===== src/rtl/rc_filter_scheduler.sv =====
`default_nettype none
// =============================================================================
// Module   : rc_filter_scheduler
// Brief    : Time-multiplexed first-order RC (high/low-pass) filter for NUM_CH
//            channels sharing one multiplier. Optional build macro:
//            RC_FILTER_SCHEDULER_DITHER_EN (LFSR dither on high-pass last_in).
// Revision : 1.0 - initial release
// =============================================================================
module rc_filter_scheduler #(
  parameter int          NUM_CH        = 4,
  parameter logic [15:0] ALPHA_DEFAULT = 16'hF000,
  localparam int         CHW           = (NUM_CH > 2) ? $clog2(NUM_CH) : 1
) (
  input  logic                 clk,
  input  logic                 reset,
  input  logic                 audio_clk_en,
  input  logic [NUM_CH*16-1:0] in_data,
  output logic [NUM_CH*16-1:0] out_data,
  input  logic                 cfg_we,
  input  logic [CHW-1:0]       cfg_ch,
  input  logic [15:0]          cfg_alpha,
  input  logic                 cfg_mode,
  output logic                 busy,
  output logic                 done,
  output logic                 overrun
);

  localparam logic [1:0]     ST_IDLE = 2'd0;
  localparam logic [1:0]     ST_MUL  = 2'd1;
  localparam logic [1:0]     ST_WB   = 2'd2;
  localparam logic [CHW-1:0] LAST_CH = CHW'(NUM_CH - 1);

  logic [1:0]          state_q, state_d;
  logic [CHW-1:0]      ch_q, ch_d;

  logic signed [15:0]  out_q       [NUM_CH];
  logic signed [15:0]  out_d       [NUM_CH];
  logic signed [15:0]  last_in_q   [NUM_CH];
  logic signed [15:0]  last_in_d   [NUM_CH];
  logic signed [15:0]  snap_q      [NUM_CH];
  logic signed [15:0]  snap_d      [NUM_CH];
  logic [15:0]         alpha_act_q [NUM_CH];
  logic [15:0]         alpha_act_d [NUM_CH];
  logic [15:0]         alpha_sh_q  [NUM_CH];
  logic [15:0]         alpha_sh_d  [NUM_CH];
  logic [NUM_CH-1:0]   mode_act_q, mode_act_d;
  logic [NUM_CH-1:0]   mode_sh_q, mode_sh_d;
  logic signed [34:0]  prod_q, prod_d;
  logic                done_q, done_d;
  logic                overrun_q, overrun_d;

  logic signed [16:0]  alpha_s;
  logic signed [17:0]  dif;
  logic signed [19:0]  y;
  logic signed [15:0]  y_sat;
  logic signed [15:0]  dith;

`ifdef RC_FILTER_SCHEDULER_DITHER_EN
  logic [7:0]          lfsr_q, lfsr_d;
`endif

  always_ff @(posedge clk) begin
    if (reset) begin
      state_q <= ST_IDLE;
      ch_q    <= '0;
    end else begin
      state_q <= state_d;
      ch_q    <= ch_d;
    end
  end

  always_comb begin
    state_d = state_q;
    ch_d    = ch_q;
    case (state_q)
      ST_IDLE: begin
        if (audio_clk_en) begin
          state_d = ST_MUL;
          ch_d    = '0;
        end
      end
      ST_MUL: state_d = ST_WB;
      ST_WB: begin
        if (ch_q == LAST_CH) begin
          state_d = ST_IDLE;
        end else begin
          ch_d    = ch_q + CHW'(1);
          state_d = ST_MUL;
        end
      end
      default: state_d = ST_IDLE;
    endcase
  end

  always_comb begin
    busy    = (state_q != ST_IDLE);
    done    = done_q;
    overrun = overrun_q;
  end

  always_comb begin
    out_d       = out_q;
    last_in_d   = last_in_q;
    snap_d      = snap_q;
    alpha_act_d = alpha_act_q;
    alpha_sh_d  = alpha_sh_q;
    mode_act_d  = mode_act_q;
    mode_sh_d   = mode_sh_q;
    prod_d      = prod_q;
    done_d      = 1'b0;
    overrun_d   = overrun_q;
    alpha_s     = '0;
    dif         = '0;
    y           = '0;
    y_sat       = '0;
`ifdef RC_FILTER_SCHEDULER_DITHER_EN
    lfsr_d      = lfsr_q;
    dith        = $signed({14'd0, lfsr_q[7:6]}) - 16'sd2;
`else
    dith        = '0;
`endif

    // Shadow write lands after the active copy below, so a write coincident
    // with the strobe only affects the following frame.
    if (cfg_we && (32'(cfg_ch) < NUM_CH)) begin
      alpha_sh_d[cfg_ch] = cfg_alpha;
      mode_sh_d[cfg_ch]  = cfg_mode;
    end

    if (audio_clk_en && (state_q != ST_IDLE)) begin
      overrun_d = 1'b1;
    end

    case (state_q)
      ST_IDLE: begin
        if (audio_clk_en) begin
          for (int k = 0; k < NUM_CH; k++) begin
            snap_d[k] = in_data[16*k +: 16];
          end
          alpha_act_d = alpha_sh_q;
          mode_act_d  = mode_sh_q;
`ifdef RC_FILTER_SCHEDULER_DITHER_EN
          lfsr_d = {lfsr_q[6:0], lfsr_q[7] ^ lfsr_q[5] ^ lfsr_q[4] ^ lfsr_q[3]};
`endif
        end
      end
      ST_MUL: begin
        alpha_s = $signed({1'b0, alpha_act_q[ch_q]});
        if (mode_act_q[ch_q]) begin
          dif = 18'(snap_q[ch_q]) - 18'(out_q[ch_q]);
        end else begin
          dif = 18'(out_q[ch_q]) + 18'(snap_q[ch_q]) - 18'(last_in_q[ch_q]);
        end
        prod_d = 35'(alpha_s) * 35'(dif);
      end
      ST_WB: begin
        y = 20'(prod_q >>> 16);
        if (mode_act_q[ch_q]) begin
          y = y + 20'(out_q[ch_q]);
        end
        if (y > 20'sd32767) begin
          y_sat = 16'sh7FFF;
        end else if (y < -20'sd32768) begin
          y_sat = 16'sh8000;
        end else begin
          y_sat = y[15:0];
        end
        out_d[ch_q] = y_sat;
        if (mode_act_q[ch_q]) begin
          last_in_d[ch_q] = snap_q[ch_q];
        end else begin
          last_in_d[ch_q] = snap_q[ch_q] + dith;
        end
        done_d = (ch_q == LAST_CH);
      end
      default: ;
    endcase
  end

  always_ff @(posedge clk) begin
    if (reset) begin
      for (int k = 0; k < NUM_CH; k++) begin
        out_q[k]       <= '0;
        last_in_q[k]   <= '0;
        snap_q[k]      <= '0;
        alpha_act_q[k] <= ALPHA_DEFAULT;
        alpha_sh_q[k]  <= ALPHA_DEFAULT;
      end
      mode_act_q <= '0;
      mode_sh_q  <= '0;
      prod_q     <= '0;
      done_q     <= 1'b0;
      overrun_q  <= 1'b0;
    end else begin
      out_q       <= out_d;
      last_in_q   <= last_in_d;
      snap_q      <= snap_d;
      alpha_act_q <= alpha_act_d;
      alpha_sh_q  <= alpha_sh_d;
      mode_act_q  <= mode_act_d;
      mode_sh_q   <= mode_sh_d;
      prod_q      <= prod_d;
      done_q      <= done_d;
      overrun_q   <= overrun_d;
    end
  end

`ifdef RC_FILTER_SCHEDULER_DITHER_EN
  always_ff @(posedge clk) begin
    if (reset) begin
      lfsr_q <= 8'h01;
    end else begin
      lfsr_q <= lfsr_d;
    end
  end
`endif

  for (genvar k = 0; k < NUM_CH; k++) begin : g_pack
    assign out_data[16*k +: 16] = out_q[k];
  end

endmodule
`default_nettype wire


===== config.mk =====
export PLATFORM = asap7
export DESIGN_NAME = rc_filter_scheduler
export DESIGN_NICKNAME = d
export VERILOG_FILES = /design/src/rtl/rc_filter_scheduler.sv
export SDC_FILE = /design/constraint.sdc
export NUM_CORES = 2
export LEC_CHECK = 0
export ABC_CLOCK_PERIOD_IN_PS = 2670
export BUFFER_PORTS_ARGS = -buffer_cell BUFx2_ASAP7_75t_R
export CORE_ASPECT_RATIO = 0.7
export CORE_MARGIN = 2
export CORE_UTILIZATION = 55
export CORNER = BC
export DETAILED_ROUTE_END_ITERATION = 12
export MAX_ROUTING_LAYER = M5
export PLACE_DENSITY = 0.75
export SLEW_MARGIN = 0
export SYNTH_ARGS = -nofsm -noshare
export SYNTH_HDL_FRONTEND = slang
export SYNTH_SLANG_ARGS = --single-unit

===== constraint.sdc =====
# times in ps, capacitances in fF
create_clock -name clk -period 2670 [get_ports clk]
set_input_delay 0 -clock clk [delete_from_list [all_inputs] [get_ports clk]]
set_output_delay 0 -clock clk [all_outputs]
set_load 2 [all_outputs]

[Word level (Yosys, flattened, before mapping)]
Index checks and enable logic that the tools add are counted.
Word-level totals
  register bits after elaboration: 369
  bits of input ports: 87
  output and inout port bits: 67
Operators by class
  $add $sub $neg: 5
  multipliers: 1
  magnitude comparators: 9
  equal/unequal tests: 5
  mux-type cells: 37
  bitwise logic cells: 3
  reduce and logical (&&, ||, !) cells: 10
Operators with widths (number)
  16-bit 2-to-1 mux: 13
  64-bit bitwise mux: 3
  16-bit binary-select mux with 2-bit select: 4
  16-bit demux with 2-bit select: 2
  20-bit 2-to-1 mux: 2
  18-bit 2-to-1 mux: 2
  17-bit by 18-bit multiplier with 35-bit output: 1
  19-bit by 16-bit adder with 20-bit output: 1
  20-bit by 16-bit > comparator with 1-bit output, second input constant: 1
  20-bit by 16-bit < comparator with 1-bit output, second input constant: 1
  17-bit by 16-bit subtractor with 18-bit output: 1
  16-bit by 16-bit adder with 17-bit output: 1
  16-bit by 16-bit subtractor with 17-bit output: 1
  3-bit greater-or-equal comparator, second input constant: 2
  2-bit by 3-bit < comparator with 1-bit output, second input constant: 2
  3-bit by 1-bit < comparator with 1-bit output, second input constant: 2
  2-bit 2-to-1 mux: 3
  2-bit NOT with 3-bit output: 2
  2-bit one-hot mux with 3 select lines: 1
  4-bit bitwise mux: 1
  2-bit == test, second input constant: 2
  1-bit logical AND: 4
  2-bit inequality test, second input constant: 2
  2-bit one-hot mux with 2 select lines: 1
  12 further kinds: 15

[Logic depth before layout (Yosys ltp)]
  word-level depth: 12
  depth in mapped cells: 57
  depth with buffers taken out: 46

[Worst setup path before layout]
No wires, ideal clock.
  path kind: register to register
  start point: reg ch_q[0]
  end point: reg prod_q[30]
  arrival: 1246.5 ps
  required time: 2654.8 ps
  slack: 1408.3 ps
  cell stages (with the launch flop): 55
  path buffers: 12
  period minus slack after synthesis: 1261.7 ps
  cells stage by stage: DFFHQNx1 BUFx6f BUFx3 BUFx6f BUFx3 BUFx2 BUFx3 BUFx2 BUFx2 BUFx2 BUFx2 NAND2x1 OA211x2 AOI21x1 INVx1 FAx1 INVx1 FAx1 [19 not listed] FAx1 INVx1 FAx1 INVx1 FAx1 INVx1 FAx1 INVx1 FAx1 INVx1 FAx1 XOR2x2 AND4x1 AND5x1 OR3x1 AND3x1 OA21x2 OA31x2
Between the ends
  word-level cells in the longest chain between the ends: 9
RTL lines
  start, declared: RTL line 34  | logic [CHW-1:0] ch_q, ch_d;
  start signal, assigned: RTL line 68  | ch_q <= ch_d;
  2-bit NOT with 3-bit output (not written as such): RTL line 148, 150, 152
  16-bit binary-select mux with 2-bit select: RTL line 150, 152
  16-bit 2-to-1 mux (not written as such) (2 in series): RTL line 150, 152
  16-bit by 16-bit adder with 17-bit output: RTL line 152  | dif = 18'(out_q[ch_q]) + 18'(snap_q[ch_q]) - 18'(last_in_q[ch_q]);
  17-bit by 16-bit subtractor with 18-bit output: RTL line 152
  18-bit 2-to-1 mux: RTL line 149  | if (mode_act_q[ch_q]) begin
  18-bit 2-to-1 mux: RTL line 134  | case (state_q)
  17-bit by 18-bit multiplier with 35-bit output *: RTL line 154  | prod_d = 35'(alpha_s) * 35'(dif);
  end signal, assigned: RTL line 202  | prod_q <= prod_d;
  end, declared: RTL line 48  | logic signed [34:0] prod_q, prod_d;
Mark *: on every way between the ends. The rest lies on a longest branch, timed or not. The select of a mux whose other input is x is not followed.
A chain may end at the register's enable or synchronous reset.

[Worst setup path in the final report]
  start point: reg ch_q[0]
  end point: reg prod_q[33]
Same word-level chain as after synthesis.

==> flow_metrics.py <==
metrics = {
    "cts": {
        "clock-root-buffer": "BUFx8",
        "cts.sink_count": 353,
        "cts_setup_buffers": 0,
        "tritoncts": "done",
        "cts-resized-gates": 0,
        "clock_latency_ps": 80,
        "clkTransAtPathRegs_ps": 31,
        "ctsLongestPathBuffers": 3,
        "cts_made_buffers": 18,
        "ctsHtreeMaxLevel": 1,
    },
    "placed_design": {
        "post-dp-hpwl_um": 7709,
        "placedCellCount": 3825,
        "gp_routability_congestion": 0.6897,
        "preCtsSetupSlack_ps": 1401,
        "place.port_buffers": 153,
    },
    "cells_and_area": {
        "area_growth_pct": 9.556,
        "final_cells": 4289,
        "num_antenna_cells": 0,
        "share_of_post_route_cells_with_drive_strength_above_1": 0.4319,
        "design.final.nets": 4437,
    },
    "sta": {
        "grt_setup_unrepaired": "false",
        "slew_violations": 0,
        "fmax_achieved_mhz": 772.1,
        "timing_hold_violations_final": 1,
        "maxSlewHeadroom": 0.2462,
        "finClkSkew_ps": 15.58,
        "worst_pin_slew_ps": 241.2,
        "timing.final.crit_period_ps": 1295,
        "setup_tns_ps": 0,
        "setup_slack_ps": 1375,
        "layout_worst_path_cycle_share": 0.4851,
        "final.hold.worst_slack_ps": -1.804,
        "finalSetupViolCount": 0,
    },
    "synthesis": {
        "ys_seq_area_frac": 0.2353,
        "synth_area_leader": "DFFHQNx1",
        "postSynthNetCount": 4043,
        "synth_warnings": 1,
        "ys_seq_elements": 353,
        "netlist_top_cells_area": "DFFHQNx1 24%, FAx1 13%, OA211x2 10%",
        "syn_area_per_cell_um2": 0.1192,
        "synth.distinct_cells": 50,
        "synth_area_um2": 437.4,
        "post_synth_inst_count": 3669,
        "synthDominantCellAreaShare": 0.2353,
    },
    "critical_path": {
        "timing.critical_path.to_type": "flop",
        "critical_path.top_delay_family": "adder cells",
        "path_max_fanout": 42,
        "crit_path_arrival_time_ps": 1362,
        "critPathLaunchType": "flop",
        "worstPathRequired_ps": 2737,
        "critical-path-max-stage-delay_ps": 86,
        "timing.critical_path.slowest_stage_cell": "DFFHQNx3",
        "worst-path-buf-inv": 9,
        "crit_type": "flop to flop",
        "critPathMostFrequentCell": "MAJx2",
    },
    "floorplanning": {
        "placeableCoreArea_um2": 781.2,
        "fp.dieH_um": 27.60,
        "die_area_mm2": 0.001041,
        "design.portCount": 154,
        "placementRows": 86,
        "starting_utilization_of_the_core_area": 0.5600,
        "die_width_um": 37.71,
    },
    "detailed_routing": {
        "wl_m4_um": 1954,
        "total_length_of_routed_m3_wires_um": 4876,
        "wl_per_cell_um": 2.559,
        "postRouteWirelength_um": 10970,
        "avgViaCountPerCell": 7.735,
        "violation_count_after_the_first_detailed_routing_iteration": 1046,
        "m2_length_um": 3802,
        "routed-via-count": 33176,
        "remaining_drc_errors": 0,
        "detail-route-antenna-nets": 0,
        "drt_pass1_iterations": 4,
    },
    "status": {
        "failed_checks": "negative hold slack",
        "status": "finished, violations left",
    },
    "grt": {
        "grt_max_degree": 178,
        "grt_pass1_wl_um": 16690,
        "grt_pass1_vias": 29648,
        "global_route.usage.total": 0.1616,
        "grt.overflow.total": 0,
    },
    "job": {
        "drv_cap": 0,
    },
    "worst_hold_path": {
        "min_path_type": "primary input to flop",
    },
}
[synth_stat cells, drive strengths merged]
| cell type | n |
|---|---|
| OAI22 | 1 |
| OA21 | 64 |
| AOI211 | 18 |
| AND2 | 233 |
| AND5 | 3 |
| OR3 | 49 |
| XNOR2 | 141 |
| OR5 | 3 |
| OR2 | 124 |
| AO21 | 171 |
| AO211 | 18 |
| AOI21 | 45 |
| OA31 | 6 |
| OA33 | 2 |
| AOI221 | 4 |
| INV | 645 |
| AND4 | 7 |
| AO31 | 2 |
| XOR2 | 57 |
| OA22 | 6 |
| DFFHQN | 353 |
| NOR3 | 8 |
| NAND3 | 3 |
| MAJ | 73 |
| OR4 | 11 |
| AO221 | 7 |
| OA211 | 383 |
| NOR2 | 147 |
| AO22 | 4 |
| AO222 | 2 |
| FA | 287 |
| OA222 | 1 |
| OAI21 | 35 |
| BUF | 230 |
| AO32 | 6 |
| AOI22 | 7 |
| AND3 | 51 |
| NAND2 | 462 |
[kinds of logic after synthesis]
group           after synthesis  synth area share
xor+xnor                    198           0.07263
flops                       353            0.2353
simple gates               1101            0.2237
fa+ha+maj                   360            0.1558
buf+inv                     875            0.1054
compound gates              782            0.2071
[routing by layer]
layer  vias up  track usage  part of all wire
M1       11878            -                 -
M2       18094       0.2992              0.35
M4         297      0.05763              0.18
M5           0      0.02297             0.031
M3        2907       0.2290              0.44
M6           0            -                 0
M7           -            -                 0
[path summary, 6_finish.rpt]
| check | startpoint | to | slack [ps] | cells after the start |
|---|---|---|---|---|
| hold / removal | in_data[11] | snap_q[59] | -2 | 7 |
| hold reg to reg | last_in_q[29] | last_in_q[29] | 43 | 1 |
| setup reg to reg | ch_q[0] | prod_q[33] | 1375 | 44 |
| setup / recovery | ch_q[0] | prod_q[33] | 1375 | 44 |
[worst reg2reg max path, delay by kind of cell (launching register included)]
| kind | cells | stage delay (ps) |
|---|---|---|
| flops | 1 | 86 |
| buf+inv | 9 | 207 |
| xor+xnor | 3 | 105 |
| fa+ha+maj | 18 | 514 |
| compound gates | 8 | 224 |
| simple gates | 6 | 154 |
[stage by stage]
stage / instance area (µm²) / hold slack (ps) / utilization
2_1_floorplan: 437.4 / 11.08 / -
5_1_grt: 479.2 / 2.750 / 0.6135
4_1_cts: 478.9 / 0.05775 / 0.6131
6_report: 479.2 / -1.804 / 0.6135
3_5_place_dp: 439.1 / 22.56 / 0.5621
3_3_place_gp: 438.8 / 22.44 / 0.5617
[timing repair]
action / 4_1_cts / 5_1_grt
endpoints found under the hold margin: 146 / 0
hold buffers: 433 / 0
endpoints found under the setup margin: 0 / 0
[cell type report]
| cell class | count | area, µm² |
|---|---|---|
| Clock inverter | 7 | 1.764 |
| Inverter | 645 | 28.30 |
| Multi-Input combinational cell | 2441 | 288.5 |
| Fill cell | 3809 | 301.9 |
| Timing Repair Buffer | 604 | 44.88 |
| Clock buffer | 23 | 6.517 |
| Tap cell | 216 | 6.299 |
| Sequential cell | 353 | 103.0 |
[cell usage in the layout, fill, tap and decap left out, types with 14 or more instances in the layout]
cell type	synthesis	routed
DFFHQNx1	353	351
INVx1	642	641
BUFx16f	0	17
AO21x1	168	168
BUFx2	202	587
OAI21x1	35	35
NAND2x1	462	462
OA211x2	383	383
AND2x2	230	230
XOR2x2	56	56
NOR2x1	145	145
OR2x2	124	124
AO211x2	18	18
FAx1	287	287
AOI211x1	18	18
AND3x1	51	50
XNOR2x2	141	141
OA21x2	64	64
BUFx3	18	14
MAJx2	73	73
OR3x1	49	49
AOI21x1	45	45
[sequential cells by signal, summed over array words and instances (netlist names)]
name	flops
out_data	64
overrun	1
alpha_act_q	64
mode_sh_q	4
state_q	2
snap_q	64
done	1
last_in_q	64
mode_act_q	4
ch_q	2
alpha_sh_q	64
prod_q	19
Power is left out: the tool's default activity adds up to more than one toggle a clock period on the data nets, which glitch-free logic cannot reach.
